<file path="config.mk">
export PLATFORM = asap7
export DESIGN_NAME = hydrophone_arrival_capture_flat
export DESIGN_NICKNAME = d
export VERILOG_FILES = /design/src/rtl/hydrophone_arrival_capture_if.sv /design/src/rtl/hydrophone_arrival_capture.sv /design/src/flat_wrapper.sv
export SDC_FILE = /design/constraint.sdc
export NUM_CORES = 1
export LEC_CHECK = 0
export ABC_CLOCK_PERIOD_IN_PS = 395
export BUFFER_PORTS_ARGS = -buffer_cell BUFx3_ASAP7_75t_R
export CORE_MARGIN = 2.5
export CORE_UTILIZATION = 55
export CORNER = BC
export DETAILED_ROUTE_END_ITERATION = 10
export PLACE_DENSITY = 0.77
export SYNTH_ARGS = -nofsm -noshare
export SYNTH_HDL_FRONTEND = slang
export SYNTH_SLANG_ARGS = --single-unit
</file>
<file path="constraint.sdc">
# times in ps, capacitances in fF
create_clock -name clk -period 395 [get_ports clk]
set_input_delay 39.5 -clock clk [delete_from_list [all_inputs] [get_ports clk]]
set_output_delay 39.5 -clock clk [all_outputs]
set_load 5 [all_outputs]
</file>
<file path="src/rtl/hydrophone_arrival_capture_if.sv">
// Result bus of hydrophone_arrival_capture: one set of per-channel arrival
// timestamps handed downstream over a valid/ready handshake.
//   ts_valid : result valid (source -> sink)
//   ts_ready : sink accepts result (sink -> source)
//   ts_data  : packed relative arrival times, channel i at [i*TS_W +: TS_W]
//   ts_mask  : 1 = channel detected within the window
interface hydrophone_arrival_capture_if #(
    parameter int unsigned N_CH = 4,
    parameter int unsigned TS_W = 16
);
    logic                 ts_valid;
    logic                 ts_ready;
    logic [N_CH*TS_W-1:0] ts_data;
    logic [N_CH-1:0]      ts_mask;

    modport master (
        output ts_valid,
        output ts_data,
        output ts_mask,
        input  ts_ready
    );

    modport slave (
        input  ts_valid,
        input  ts_data,
        input  ts_mask,
        output ts_ready
    );
endinterface

</file>
<file path="src/rtl/hydrophone_arrival_capture.sv">
// Detects the first threshold crossing of each hydrophone channel within one
// ping and reports arrival times relative to the earliest arrival.
//   clk, rst_n    : clock, asynchronous active-low reset
//   arm           : level, enables detection
//   threshold     : unsigned detection level
//   sample_valid  : one strobe per sample period (all channels together)
//   sample_data   : packed magnitudes, channel i at [i*SAMPLE_W +: SAMPLE_W]
//   busy          : high in WINDOW, OUTPUT and HOLDOFF
//   ts_if         : result bus (ts_valid/ts_ready/ts_data/ts_mask), master side
// Optional build macro ARRIVAL_DEBOUNCE_EN: a crossing must persist for two
// consecutive samples; the timestamp is that of the first of the two.
module hydrophone_arrival_capture #(
    parameter int unsigned N_CH     = 4,
    parameter int unsigned SAMPLE_W = 12,
    parameter int unsigned TS_W     = 16,
    parameter int unsigned WINDOW   = 2048,
    parameter int unsigned HOLDOFF  = 4096
) (
    input  logic                     clk,
    input  logic                     rst_n,
    input  logic                     arm,
    input  logic [SAMPLE_W-1:0]      threshold,
    input  logic                     sample_valid,
    input  logic [N_CH*SAMPLE_W-1:0] sample_data,
    output logic                     busy,
    hydrophone_arrival_capture_if.master ts_if
);

    localparam logic [2:0] StIdle    = 3'd0;
    localparam logic [2:0] StListen  = 3'd1;
    localparam logic [2:0] StWindow  = 3'd2;
    localparam logic [2:0] StOutput  = 3'd3;
    localparam logic [2:0] StHoldoff = 3'd4;

    localparam int unsigned HoldW = (HOLDOFF > 1) ? $clog2(HOLDOFF + 1) : 1;
    // Last counter value before the bound is reached; the increment that
    // lands on WINDOW / HOLDOFF is the exit sample.
    localparam logic [TS_W-1:0]  WinLast  = TS_W'(WINDOW - 1);
    localparam logic [HoldW-1:0] HoldLast = HoldW'(HOLDOFF - 1);

    logic [2:0]                 state_q, state_d;
    logic [TS_W-1:0]            sample_cnt_q, sample_cnt_d;
    logic [TS_W-1:0]            win_cnt_q, win_cnt_d;
    logic [HoldW-1:0]           hold_cnt_q, hold_cnt_d;
    logic [TS_W-1:0]            first_ts_q, first_ts_d;
    logic [N_CH-1:0][TS_W-1:0]  raw_ts_q, raw_ts_d;
    logic [N_CH-1:0]            captured_q, captured_d;

    logic [N_CH-1:0]            above;
    logic [N_CH-1:0]            hit;
    logic [TS_W-1:0]            hit_ts;
    logic                       all_capt;

    always_comb begin
        for (int unsigned i = 0; i < N_CH; i++) begin
            above[i] = sample_data[i*SAMPLE_W +: SAMPLE_W] >= threshold;
        end
    end

`ifdef ARRIVAL_DEBOUNCE_EN
    // One bit per channel: previous sample was at or above threshold.
    logic [N_CH-1:0] hist_q, hist_d;

    always_comb begin
        hit    = sample_valid ? (above & hist_q) : '0;
        hit_ts = sample_cnt_q - TS_W'(1);
        hist_d = hist_q;
        if (state_d == StListen && state_q != StListen) begin
            hist_d = '0;
        end else if (sample_valid && (state_q == StListen || state_q == StWindow)) begin
            hist_d = above;
        end
    end

    always_ff @(posedge clk or negedge rst_n) begin
        if (!rst_n) begin
            hist_q <= '0;
        end else begin
            hist_q <= hist_d;
        end
    end
`else
    always_comb begin
        hit    = sample_valid ? above : '0;
        hit_ts = sample_cnt_q;
    end
`endif

    assign all_capt = &(captured_q | hit);

    always_comb begin
        state_d      = state_q;
        sample_cnt_d = sample_valid ? sample_cnt_q + TS_W'(1) : sample_cnt_q;
        win_cnt_d    = win_cnt_q;
        hold_cnt_d   = hold_cnt_q;
        first_ts_d   = first_ts_q;
        raw_ts_d     = raw_ts_q;
        captured_d   = captured_q;

        case (state_q)
            StIdle: begin
                if (arm) begin
                    state_d = StListen;
                end
            end
            StListen: begin
                if (!arm) begin
                    state_d = StIdle;
                end else if (|hit) begin
                    first_ts_d = hit_ts;
                    captured_d = hit;
                    win_cnt_d  = '0;
                    for (int unsigned i = 0; i < N_CH; i++) begin
                        if (hit[i]) begin
                            raw_ts_d[i] = hit_ts;
                        end
                    end
                    state_d = (&hit) ? StOutput : StWindow;
                end
            end
            StWindow: begin
                if (sample_valid) begin
                    win_cnt_d = win_cnt_q + TS_W'(1);
                    for (int unsigned i = 0; i < N_CH; i++) begin
                        if (hit[i] && !captured_q[i]) begin
                            raw_ts_d[i]   = hit_ts;
                            captured_d[i] = 1'b1;
                        end
                    end
                    if (all_capt || win_cnt_q == WinLast) begin
                        state_d = StOutput;
                    end
                end
            end
            StOutput: begin
                if (ts_if.ts_ready) begin
                    captured_d = '0;
                    if (HOLDOFF == 0) begin
                        state_d = arm ? StListen : StIdle;
                    end else begin
                        hold_cnt_d = '0;
                        state_d    = StHoldoff;
                    end
                end
            end
            StHoldoff: begin
                if (sample_valid) begin
                    if (hold_cnt_q == HoldLast) begin
                        state_d = arm ? StListen : StIdle;
                    end else begin
                        hold_cnt_d = hold_cnt_q + HoldW'(1);
                    end
                end
            end
            default: state_d = StIdle;
        endcase
    end

    always_ff @(posedge clk or negedge rst_n) begin
        if (!rst_n) begin
            state_q      <= StIdle;
            sample_cnt_q <= '0;
            win_cnt_q    <= '0;
            hold_cnt_q   <= '0;
            first_ts_q   <= '0;
            raw_ts_q     <= '0;
            captured_q   <= '0;
        end else begin
            state_q      <= state_d;
            sample_cnt_q <= sample_cnt_d;
            win_cnt_q    <= win_cnt_d;
            hold_cnt_q   <= hold_cnt_d;
            first_ts_q   <= first_ts_d;
            raw_ts_q     <= raw_ts_d;
            captured_q   <= captured_d;
        end
    end

    // Outputs decode straight from registered state, so they hold steady for
    // the whole OUTPUT stall and read zero everywhere else.
    always_comb begin
        ts_if.ts_valid = (state_q == StOutput);
        ts_if.ts_mask  = ts_if.ts_valid ? captured_q : '0;
        for (int unsigned i = 0; i < N_CH; i++) begin
            ts_if.ts_data[i*TS_W +: TS_W] = (ts_if.ts_valid && captured_q[i]) ?
                                            raw_ts_q[i] - first_ts_q : '0;
        end
        busy = (state_q == StWindow) || (state_q == StOutput) || (state_q == StHoldoff);
    end

endmodule

</file>
<file path="src/flat_wrapper.sv">
// flat-port wrapper written by rule: the top's interface ports become plain ports
module hydrophone_arrival_capture_flat 
#(
    parameter int unsigned N_CH     = 4,
    parameter int unsigned SAMPLE_W = 12,
    parameter int unsigned TS_W     = 16,
    parameter int unsigned WINDOW   = 2048,
    parameter int unsigned HOLDOFF  = 4096
)
  (clk, rst_n, arm, threshold, sample_valid, sample_data, busy, ts_if_ts_valid, ts_if_ts_data, ts_if_ts_mask, ts_if_ts_ready);
  hydrophone_arrival_capture_if #(.N_CH(N_CH), .TS_W(TS_W)) ts_if_i ();
  input  logic clk;
  input  logic rst_n;
  input  logic arm;
  input  logic [SAMPLE_W-1:0] threshold;
  input  logic sample_valid;
  input  logic [N_CH*SAMPLE_W-1:0] sample_data;
  output logic busy;
  output wire logic [$bits(ts_if_i.ts_valid)-1:0] ts_if_ts_valid;
  output wire logic [$bits(ts_if_i.ts_data)-1:0] ts_if_ts_data;
  output wire logic [$bits(ts_if_i.ts_mask)-1:0] ts_if_ts_mask;
  input wire logic [$bits(ts_if_i.ts_ready)-1:0] ts_if_ts_ready;
  assign ts_if_ts_valid = ts_if_i.ts_valid;
  assign ts_if_ts_data = ts_if_i.ts_data;
  assign ts_if_ts_mask = ts_if_i.ts_mask;
  assign ts_if_i.ts_ready = ts_if_ts_ready;
  hydrophone_arrival_capture #(.N_CH(N_CH), .SAMPLE_W(SAMPLE_W), .TS_W(TS_W), .WINDOW(WINDOW), .HOLDOFF(HOLDOFF)) u_core (.clk(clk), .rst_n(rst_n), .arm(arm), .threshold(threshold), .sample_valid(sample_valid), .sample_data(sample_data), .busy(busy), .ts_if(ts_if_i));
endmodule
</file>
== Word-level counts from Yosys, hierarchy flattened ==
Cells that the tools add are included.
Storage, ports and cells
  register bits: 132
  bits of input ports: 65
  output and inout port bits: 70
  logic and storage cells: 129
Cells by class
  $add $sub $neg: 7
  magnitude comparators: 4
  equality and inequality tests: 24
  multiplexer cells: 46
  bitwise operators: 1
  reduce and logical (&&, ||, !) cells: 34
Operators by type and width (count)
  $mux W16: 15
  $mux W64: 3
  $pmux W64 S2: 1
  $sub A16 B16 Y16: 4
  $ge A12 B12 Y1: 4
  $reduce_and A6 Y1: 8
  $mux W13: 3
  $add A16 B1 Y16 const B: 2
  $pmux W16 S2: 1
  $pmux W13 S2: 1
  $mux W3: 8
  $mux W4: 6
  $ne A2 B1 Y1 const B: 12
  $eq A16 B11 Y1 const B: 1
  $reduce_and A4 Y1: 4
  $pmux W3 S5: 1
  $add A13 B1 Y13 const B: 1
  $eq A13 B12 Y1 const B: 1
  $pmux W4 S3: 1
  $ne A2 B2 Y1 const B: 5
  $logic_and A1 B1 Y1: 8
  $reduce_and A7 Y1: 1
  $eq A3 B2 Y1 const B: 2
  $mux W1: 6
  other kinds (11): 17

== Depth between registers and ports, before layout ==
Gate-level depths: netlist of run 1.
  word-level depth: 8
  mapped depth: 12
  mapped depth without buffers: 11

== Least setup slack after synthesis of run 1 ==
No wires, ideal clock.
  path type: register to output
  start: reg u_core.first_ts_q[1]
  end: out ts_if_ts_data[14]
  arrival: 309.6 ps
  data required time: 355.5 ps
  path slack: 45.9 ps
  stages on the path, launching flop included: 11
  path buffers: 0
  cell sequence: DFFASRHQNx1 > INVx1 > FAx1 > MAJx2 > AO222x2 > AO32x1 > MAJx2 > MAJx2 > AO32x1 > XNOR2x2 > NOR3x1
Between the ends
  word-level cells in the longest chain between the ends: 2
Ends and longest elaborated chain
  from (decl): line hydrophone_arrival_capture.sv:45  | logic [TS_W-1:0] first_ts_q, first_ts_d;
  from (signal assigned): line hydrophone_arrival_capture.sv:173  | first_ts_q <= first_ts_d;
  $sub A16 B16 Y16: line hydrophone_arrival_capture.sv:186  | raw_ts_q[i] - first_ts_q : '0;
  $mux W16: line hydrophone_arrival_capture.sv:185  | ts_if.ts_data[i*TS_W +: TS_W] = (ts_if.ts_valid && captured_q[i]) ?
  to (decl): line flat_wrapper.sv:20  | output wire logic [$bits(ts_if_i.ts_data)-1:0] ts_if_ts_data;
No other way between the ends.

== Worst setup path in the final report of run 1 ==
  start: reg u_core.first_ts_q[0]
  end: out ts_if_ts_data[62]
The elaborated chain is that of the path after synthesis.

==> results by group, run 1 <==
Power and ir drop
  • P per Cell Area: 27200 nW/um2
  • Total power draw: 5.14 mW
  • Max VDD drop: 9.78 mV
  • Leak: 114 nW

Detailed routing
  • Total Wirelength: 3.61 mm
  • Antenna Violating Nets Remaining: 0
  • DR pass1 iterations: 4
  • Vias/cell: 7.47
  • DR WL/cell: 2.24 um
  • Routed length on M2: 1.24 mm
  • DRC viols: 0
  • Via count: 12100
  • Initial DRC Count: 279
  • M3 Routed Length: 1.87 mm
  • DR WL M4: 443 um

Cells and area
  • Layout cell share with drive strength beyond 1: 0.438
  • Synth-to-layout area growth: 15.6%
  • Nets: 1543
  • Post-route cell area: 189 um2
  • Multi-input logic area: 103 um2
  • Fill cells: 1543
  • Sequential Area: 50.0 um2
  • Commonest cells after routing, fill and taps aside: BUFx3 (183), DFFASRHQNx1 (132), TIEHIx1 (132)
  • Most common cell after layout, fill and taps aside: BUFx3
  • # diodes: 0

Placed design
  • Setup WS pre-CTS: 45.7 ps
  • IO Port Bufs: 134
  • Placed inst area: 181 um2
  • Dpl hpwl: 2.93 mm
  • Routability cong.: 0.574

Logic synthesis
  • Average size of a mapped cell: 0.135 um2
  • Share of flip-flops with an asynchronous set or reset: 1.00
  • Synth top area cells: DFFASRHQNx1 (31%), XNOR2x2 (8.4%), AOI21x1 (5.4%), AND3x1 (4.9%), AND2x2 (4.8%)
  • Top-area cell type share of the netlist area: 0.306
  • Primary FF master, synth: DFFASRHQNx1
  • YS warnings: 1
  • Register area share after synthesis: 0.306
  • Seq cells post-synth: 132
  • Synthesized cell area: 163 um2
  • Netlist cell types: 44
  • Area leader, netlist: DFFASRHQNx1
  • Cells after synthesis: 1208

Critical path
  • Launch point of the worst reg-to-reg path: u_core.win_cnt_q[0]
  • Cell count of the worst reg-to-reg path: 9
  • Critical Path RT: 356 ps
  • CP Class: flip-flop to primary output
  • R2R Path End: u_core.win_cnt_q[15]
  • Critical path endpoint category: primary output
  • Startpoint Class: flip-flop
  • R2R setup slack: 73 ps
  • Critical Path AT: 364 ps
  • Worst-path maximum fanout: 8

CTS
  • Clock Latency Late Sink: 63 ps
  • CTS Buf Count: 17
  • TritonCTS clock tree: done
  • H-tree levels: 4
  • CTS max path bufs: 2
  • Clock transition at path regs: 12 ps
  • Root Driver: BUFx4
  • Clk sinks: 132

GRT
  • Largest net degree at the start of global routing: 76
  • Gr usage total: 0.0856
  • Grt ovf: 0
  • Vias in the first global route: 11000
  • First-pass GRT wire length: 5.61 mm

STA
  • Final Max Slew Viols: 0
  • Setup violators final: 7
  • Minimum clock period: 404 ps
  • Hold Vio Cnt, Final: 0
  • Fmax: 2.48 GHz
  • RSZ-0062 raised after global routing: true
  • Worst Skew: 4.56 ps
  • Setup ws final: -8.65 ps
  • Period utilisation layout: 1.02
  • Rel. slew slack: 0.187
  • Slew @ Worst Pin: 260 ps

Worst hold path
  • Hold Path Class: primary input to async pin

Floorplan
  • CORE AREA: 292 um2
  • Io pins: 135
  • Die Ht: 22.2 um
  • Number of placement rows: 63
  • Die ar.: 494 um2
  • Initial Utilization: 0.559
  • Die extent in x: 22.2 um

Run
  • Max-Cap Viols: 0

Run status
  • Failing checks: setup timing
  • Outcome: finished, violations left
[sequential cells by signal, summed over array words and instances, names as in the netlist]
name,count
u_core.first_ts_q,16
u_core.raw_ts_q,64
u_core.captured_q,4
u_core.hold_cnt_q,13
u_core.state_q,3
u_core.win_cnt_q,16
u_core.hit_ts,16
[through the flow]
step	std cells	setup TNS, ps	hold slack [ps]	util
after CTS	1596	-36.5	4.27	0.640
final	1613	-34.6	0.0681	0.646
after detailed placement	1548	0	39.5	0.618
after global placement	1548	0	39.7	0.618
after global routing	1613	-175	3.70	0.646
after floorplan	1339	0	22.6	-
[where the power goes]
part           internal (mW)  switching, mW
sequential             0.788          0.356
clock                  0.289          0.230
combinational           1.95           1.53
[worst max-delay path: stages (launching register included)]
cell and delay, ps:
DFFASRHQNx1 43, INVx2 11, BUFx4f 18, AND2x2 18, FAx1 24, MAJx2 29
AOI21x1 10, OR3x2 30, AO32x1 28, AOI21x1 13, AO32x1 20, XOR2x2 24
AND2x2 14, BUFx3 16
[layout make-up]
type,count,share of cell area
Clock inverter,13,0.00633
Multi-Input combinational cell,896,0.546
Sequential cell,132,0.265
Tie cell,132,0.0306
Clock buffer,19,0.0200
Timing Repair Buffer,188,0.0876
Inverter,107,0.0250
Tap cell,126,0.0195
[cells in the mapped netlist (all sizes together), types with 2 or more instances]
master / number
AOI211: 2
XNOR2: 88
XOR2: 46
AO32: 9
AO31: 4
OR4: 7
AO222: 4
BUF: 72
MAJ: 41
DFFASRHQN: 132
OA222: 7
AO22: 21
OAI21: 43
OA22: 4
AO211: 2
AOI21: 76
AOI221: 4
OA31: 9
AND2: 89
FA: 4
OR2: 26
OA21: 69
INV: 107
AO21: 65
AO221: 9
AND4: 5
OAI22: 2
AOI22: 8
AND3: 92
NAND2: 60
OA211: 35
NOR2: 23
NOR3: 4
OR3: 36
[per-layer routing]
layer  vias up  GRT usage  share of wire
M1        4586          -              -
M2        6683      0.176           0.34
M3         719      0.184           0.52
M4          67     0.0374           0.12
M5           2     0.0165          0.017
M6           0          0              0
M7           -          0              0
[how the worst max path moves through the flow]
stage / depth (start not counted) / startpoint / slack (ps) / to
after floorplan: 10 / u_core.first_ts_q[1] / 46 / ts_if_ts_data[14]
after global placement: 12 / u_core.first_ts_q[1] / 47 / ts_if_ts_data[62]
after detailed placement: 12 / u_core.first_ts_q[1] / 46 / ts_if_ts_data[62]
after CTS: 12 / u_core.first_ts_q[0] / -8 / ts_if_ts_data[14]
after global routing: 12 / u_core.first_ts_q[0] / -19 / ts_if_ts_data[30]
final: 13 / u_core.first_ts_q[0] / -9 / ts_if_ts_data[62]
[timing repair]
item	CTS	global route
cloned	0	0
pin swaps	8	15
gates resized for setup	3	7
hold buffers	1	1
setup buffers	15	16
endpoints found under the setup margin	14	14
hold endpoints to repair	2	2
[cell families after synthesis]
logic type | Yosys count | share of synthesized area
adder cells (fa/ha/maj) | 45 | 0.0379
flip-flops | 132 | 0.306
buffers and inverters | 179 | 0.0634
XOR/XNOR | 134 | 0.132
AO/OA/AOI/OAI | 374 | 0.272
other | 1 | 0.000268
AND/OR/NAND/NOR | 343 | 0.188
No activity file was read; power rests on OpenSTA's default activity.
==> inputs of run 2 (changes only) <==
==> constraint.sdc (replaced) <==
# times in ps, capacitances in fF
create_clock -name clk -period 395 [get_ports clk]
set_input_delay 39.5 -clock clk [delete_from_list [all_inputs] [get_ports clk]]
set_output_delay 39.5 -clock clk [all_outputs]
set_load 2 [all_outputs]
==> results by group, run 2 (synthesis results as in run 1) <==
STA
  • WHS: 3.01 ps
  • Setup violators final: 5
  • RSZ-0062 raised after global routing: true
  • Worst Skew: 3.80 ps
  • Final Max Slew Viols: 0
  • Hold Vio Cnt, Final: 0
  • Slew @ Worst Pin: 218 ps
  • Fmax: 2.48 GHz
  • Period utilisation layout: 1.02
  • Minimum clock period: 404 ps
  • Rel. slew slack: 0.318
  • Setup ws final: -8.74 ps

Cells and area
  • Commonest cells after routing, fill and taps aside: BUFx3 (177), DFFASRHQNx1 (132), TIEHIx1 (132)
  • Layout Cells excl Fill: 1605
  • Layout cell share with drive strength beyond 1: 0.436
  • Max reg flops: 64
  • Largest reg by FF count: u_core.raw_ts_q
  • Final Core Density: 0.643
  • Synth-to-layout area growth: 15.0%
  • # diodes: 0
  • Nets: 1535
  • Fill cells: 1564
  • Most common cell after layout, fill and taps aside: BUFx3

Floorplan
  • Die extent in x: 22.2 um
  • CORE AREA: 292 um2
  • Die Ht: 22.2 um
  • Die ar.: 494 um2
  • Number of placement rows: 63
  • Initial Utilization: 0.559
  • Io pins: 135

Detailed routing
  • Routed length on M2: 1.24 mm
  • Via count: 12100
  • Antenna Violating Nets Remaining: 0
  • DR WL/cell: 2.23 um
  • DR top layer: M5
  • Total Wirelength: 3.58 mm
  • DR WL M4: 410 um
  • DR pass1 iterations: 4
  • Initial DRC Count: 229
  • DRC viols: 0
  • Vias/cell: 7.53
  • M3 Routed Length: 1.85 mm

CTS
  • Clock transition at path regs: 11 ps
  • H-tree levels: 4
  • TritonCTS clock tree: done
  • CTS Buf Count: 17
  • Clock Latency Late Sink: 64 ps
  • Root Driver: BUFx4
  • Clk sinks: 132
  • CTS max path bufs: 2

Power and ir drop
  • Sequential fraction of design power: 0.227
  • Clock power share: 0.101
  • Switching power: 2.05 mW
  • Total power draw: 5.04 mW
  • Pint: 2.99 mW
  • Leak: 113 nW
  • P per Cell Area: 26800 nW/um2
  • Max VDD drop: 9.26 mV
  • Sw Ratio: 0.406
  • Gate power share: 0.671

Critical path
  • R2R Path End: u_core.win_cnt_q[15]
  • Launch point of the worst reg-to-reg path: u_core.win_cnt_q[0]
  • Critical Path RT: 356 ps
  • R2R setup slack: 73 ps
  • Worst setup startpoint: u_core.first_ts_q[0]
  • Cell count of the worst reg-to-reg path: 9
  • Critical path endpoint category: primary output
  • CP Class: flip-flop to primary output
  • Worst-path maximum fanout: 8
  • Startpoint Class: flip-flop
  • Critical Path AT: 364 ps

Run
  • Max-Cap Viols: 0

Placed design
  • IO Port Bufs: 134
  • Routability cong.: 0.573
  • Cells after DPL: 1548
  • Dpl hpwl: 2.90 mm

GRT
  • Grt ovf: 0
  • Largest net degree at the start of global routing: 65
  • First-pass GRT wire length: 5.56 mm
  • Vias in the first global route: 10900
  • Gr usage total: 0.0849

Run status
  • Outcome: finished, violations left
  • Failing checks: setup timing

Worst hold path
  • Hold Path Class: primary input to async pin
run 2: metrics by stage:
step                      setup TNS [ps]  instance area, um2  worst slack [ps]
final                              -25.8                 188             -8.74
after global routing               -93.5                 188             -18.1
after floorplan                        0                 169              53.2
after global placement                 0                 181              50.8
after CTS                          -33.2                 187             -9.14
after detailed placement               0                 181              47.6
run 2: metal layers:
metal,GRT usage,up-vias
M2,0.173,6782
M6,0,0
M7,0,-
M1,-,4570
M3,0.183,666
M4,0.0357,71
M5,0.0189,0
run 2: how the worst max path moves through the flow:
stage	cells past startpoint	endpoint
final	13	ts_if_ts_data[62]
after global routing	13	ts_if_ts_data[62]
after CTS	12	ts_if_ts_data[14]
after detailed placement	12	ts_if_ts_data[62]
after global placement	12	ts_if_ts_data[62]
after floorplan	10	ts_if_ts_data[14]
run 2: power groups by stage:
stage	Sequential, mW	Combinational (mW)	Clock [mW]
6_report	1.15	3.38	0.510
3_3_place_gp	1.16	3.25	0
2_1_floorplan	0.998	3.12	0
5_1_grt	1.17	3.51	0.529
4_1_cts	1.15	3.33	0.512
3_5_place_dp	1.16	3.27	0
run 2: cell type report:
type | count | area (um2) | share of cell area
Tie cell | 132 | 5.77 | 0.0308
Sequential cell | 132 | 50.0 | 0.267
Clock buffer | 21 | 3.92 | 0.0209
Multi-Input combinational cell | 896 | 103 | 0.548
Timing Repair Buffer | 180 | 15.8 | 0.0840
Tap cell | 126 | 3.67 | 0.0196
Clock inverter | 11 | 0.933 | 0.00497
Inverter | 107 | 4.74 | 0.0252
run 2: repair_timing:
item / 4_1_cts / 5_1_grt
resized for setup: 3 / 2
cloned: 0 / 0
setup buffers: 12 / 11
endpoints found under the setup margin: 10 / 16
endpoints found under the hold margin: 6 / 3
hold buffers: 1 / 1
pin swaps: 4 / 5
run 2: worst max-delay path, stage by stage (launching register included):
cell	delay, ps
DFFASRHQNx1	43
INVx2	10
BUFx3	20
AND2x2	20
FAx1	24
MAJx2	25
AOI21x1	10
OR3x2	30
AO32x1	30
AOI21x1	15
AO32x1	20
XOR2x2	24
AND2x2	14
BUFx3	13
==> inputs of run 3 (changes only) <==
Settings changed: CELL_PAD_IN_SITES_DETAIL_PLACEMENT set to 2, CELL_PAD_IN_SITES_GLOBAL_PLACEMENT set to 2, CORE_UTILIZATION 55 to 40, PLACE_DENSITY 0.77 to not set, PLACE_DENSITY_LB_ADDON set to 0.1.
==> results by group, run 3 (synthesis results as in run 1) <==
CTS
  • Clock transition at path regs: 12 ps
  • H-tree levels: 4
  • Clock Latency Late Sink: 64 ps
  • CTS max path bufs: 2
  • Clk sinks: 132
  • TritonCTS clock tree: done
  • CTS Buf Count: 17
  • Root Driver: BUFx4

Worst hold path
  • Worst hold start: sample_valid
  • Hold Path Class: primary input to flip-flop

Detailed routing
  • Antenna Violating Nets Remaining: 0
  • Via count: 12100
  • Vias/cell: 7.40
  • DR WL/cell: 2.68 um
  • Initial DRC Count: 258
  • Total Wirelength: 4.38 mm
  • DRC viols: 0
  • DR pass1 iterations: 4

Power and ir drop
  • P per Cell Area: 27400 nW/um2
  • Total power draw: 5.22 mW
  • Leak: 116 nW
  • Pint: 3.09 mW
  • Switching power: 2.13 mW
  • Max VDD drop: 6.57 mV
  • Clock power share: 0.101
  • Sw Ratio: 0.408
  • Sequential fraction of design power: 0.222
  • Gate power share: 0.677

Cells and area
  • Commonest cells after routing, fill and taps aside: BUFx3 (181), DFFASRHQNx1 (132), TIEHIx1 (132)
  • Most common cell after layout, fill and taps aside: BUFx3
  • # diodes: 0
  • Max reg flops: 64
  • Post-route cell area: 190 um2
  • Nets: 1547
  • Largest reg by FF count: u_core.raw_ts_q
  • Synth-to-layout area growth: 16.6%
  • Layout cell share with drive strength beyond 1: 0.441
  • Fill cells: 2658

Critical path
  • Worst-path maximum fanout: 6
  • Critical Path AT: 367 ps
  • Launch point of the worst reg-to-reg path: u_core.win_cnt_q[0]
  • Critical path endpoint category: primary output
  • Startpoint Class: flip-flop
  • Worst setup startpoint: u_core.first_ts_q[0]
  • Critical Path RT: 356 ps
  • R2R setup slack: 67 ps
  • CP Class: flip-flop to primary output

STA
  • Fmax: 2.46 GHz
  • Hold Vio Cnt, Final: 0
  • Rel. slew slack: 0.514
  • Final Max Slew Viols: 0
  • Setup violators final: 8
  • RSZ-0062 raised after global routing: true
  • Minimum clock period: 407 ps
  • Worst Skew: 4.73 ps
  • Slew @ Worst Pin: 155 ps
  • Period utilisation layout: 1.03
  • Setup TNS: -49.2 ps
  • Setup ws final: -11.9 ps

Placed design
  • Routability cong.: 0.572
  • IO Port Bufs: 134
  • Dpl hpwl: 3.44 mm
  • Setup WS pre-CTS: 33.4 ps
  • Placed inst area: 181 um2

Floorplan
  • Die Ht: 25.2 um
  • Die ar.: 635 um2
  • Io pins: 135
  • Number of placement rows: 74
  • Die extent in x: 25.2 um
  • Initial Utilization: 0.406
  • CORE AREA: 402 um2

Run status
  • Outcome: finished, violations left
  • Failing checks: setup timing

GRT
  • Largest net degree at the start of global routing: 55
  • First-pass GRT wire length: 6.54 mm
  • Grt ovf: 0
  • Gr usage total: 0.0808
  • Vias in the first global route: 11900

Run
  • Max-Cap Viols: 0
## run 3: changes by cell type in the layout (fill, tap and decap cells not counted)
cell	change
BUFx4f	+1
BUFx2	-1
INVx3	-1
BUFx8	+3
AND2x2	-7
INVx2	+2
BUFx3	+4
INVx4	-1
AND2x4	+7
INVx5	-2
INVx1	-2
BUFx6f	+7
## run 3: layout make-up
type                    count  area, um2  area share
clock buffers              23       4.37      0.0230
clock inverters             7      0.569     0.00299
inverters                 107       4.77      0.0250
multi-input cells         896        103       0.543
flip-flops and latches    132       50.0       0.263
well taps                 148       4.32      0.0227
tie cells                 132       5.77      0.0303
repair buffers            192       17.3      0.0907
## run 3: metal layers
| layer | GRT usage | part of all wire | routed length [um] | up-vias |
|---|---|---|---|---|
| M1 | - | - | - | 4592 |
| M2 | 0.162 | 0.37 | 1610 | 6990 |
| M3 | 0.179 | 0.53 | 2300 | 446 |
| M4 | 0.0343 | 0.088 | 385 | 78 |
| M5 | 0.0146 | 0.018 | 77 | 0 |
| M6 | 0 | 0 | 0 | 0 |
| M7 | 0 | 0 | 0 | - |
## run 3: metrics by stage
stage / util / std cells / hold WS (ps)
6_report: 0.473 / 1637 / 4.40
5_1_grt: 0.473 / 1637 / 0.387
4_1_cts: 0.468 / 1621 / 1.65
3_5_place_dp: 0.451 / 1571 / 39.9
3_3_place_gp: 0.451 / 1571 / 39.2
2_1_floorplan: - / 1339 / 22.6
## run 3: critical path, cell delays in order (launching register included)
cell and delay, ps:
DFFASRHQNx1 42, INVx2 15, AND2x2 19, FAx1 19, MAJx2 27, AO222x2 32, AO32x1 25, MAJx2 22
MAJx2 23, AO32x1 23, XNOR2x2 24, NOR3x1 12, BUFx3 18
## run 3: what timing repair did
item	in CTS	in global routing
hold buffers	1	1
resized for setup	5	17
hold endpoints to repair	41	3
pin swaps	11	16
gates cloned	0	0
setup buffers	19	15
setup endpoints to repair	18	21
## run 3: final timing paths
check	endpoint	depth (start not counted)
worst max register to register	u_core.win_cnt_q[15]	9
worst max-delay path	ts_if_ts_data[14]	12
worst min register to register	u_core.raw_ts_q[15]	1
max in group asynchronous	u_core.state_q[0]	4
min in group asynchronous	u_core.raw_ts_q[61]	3
worst min-delay path	u_core.hit_ts[0]	2
## run 3: power by group through the flow
stage	logic (mW)	registers [mW]	clock network, mW
CTS	3.46	1.16	0.533
global placement	3.33	1.16	0
finish	3.53	1.16	0.527
floorplan	3.12	0.998	0
detailed placement	3.35	1.17	0
global route	3.67	1.18	0.549
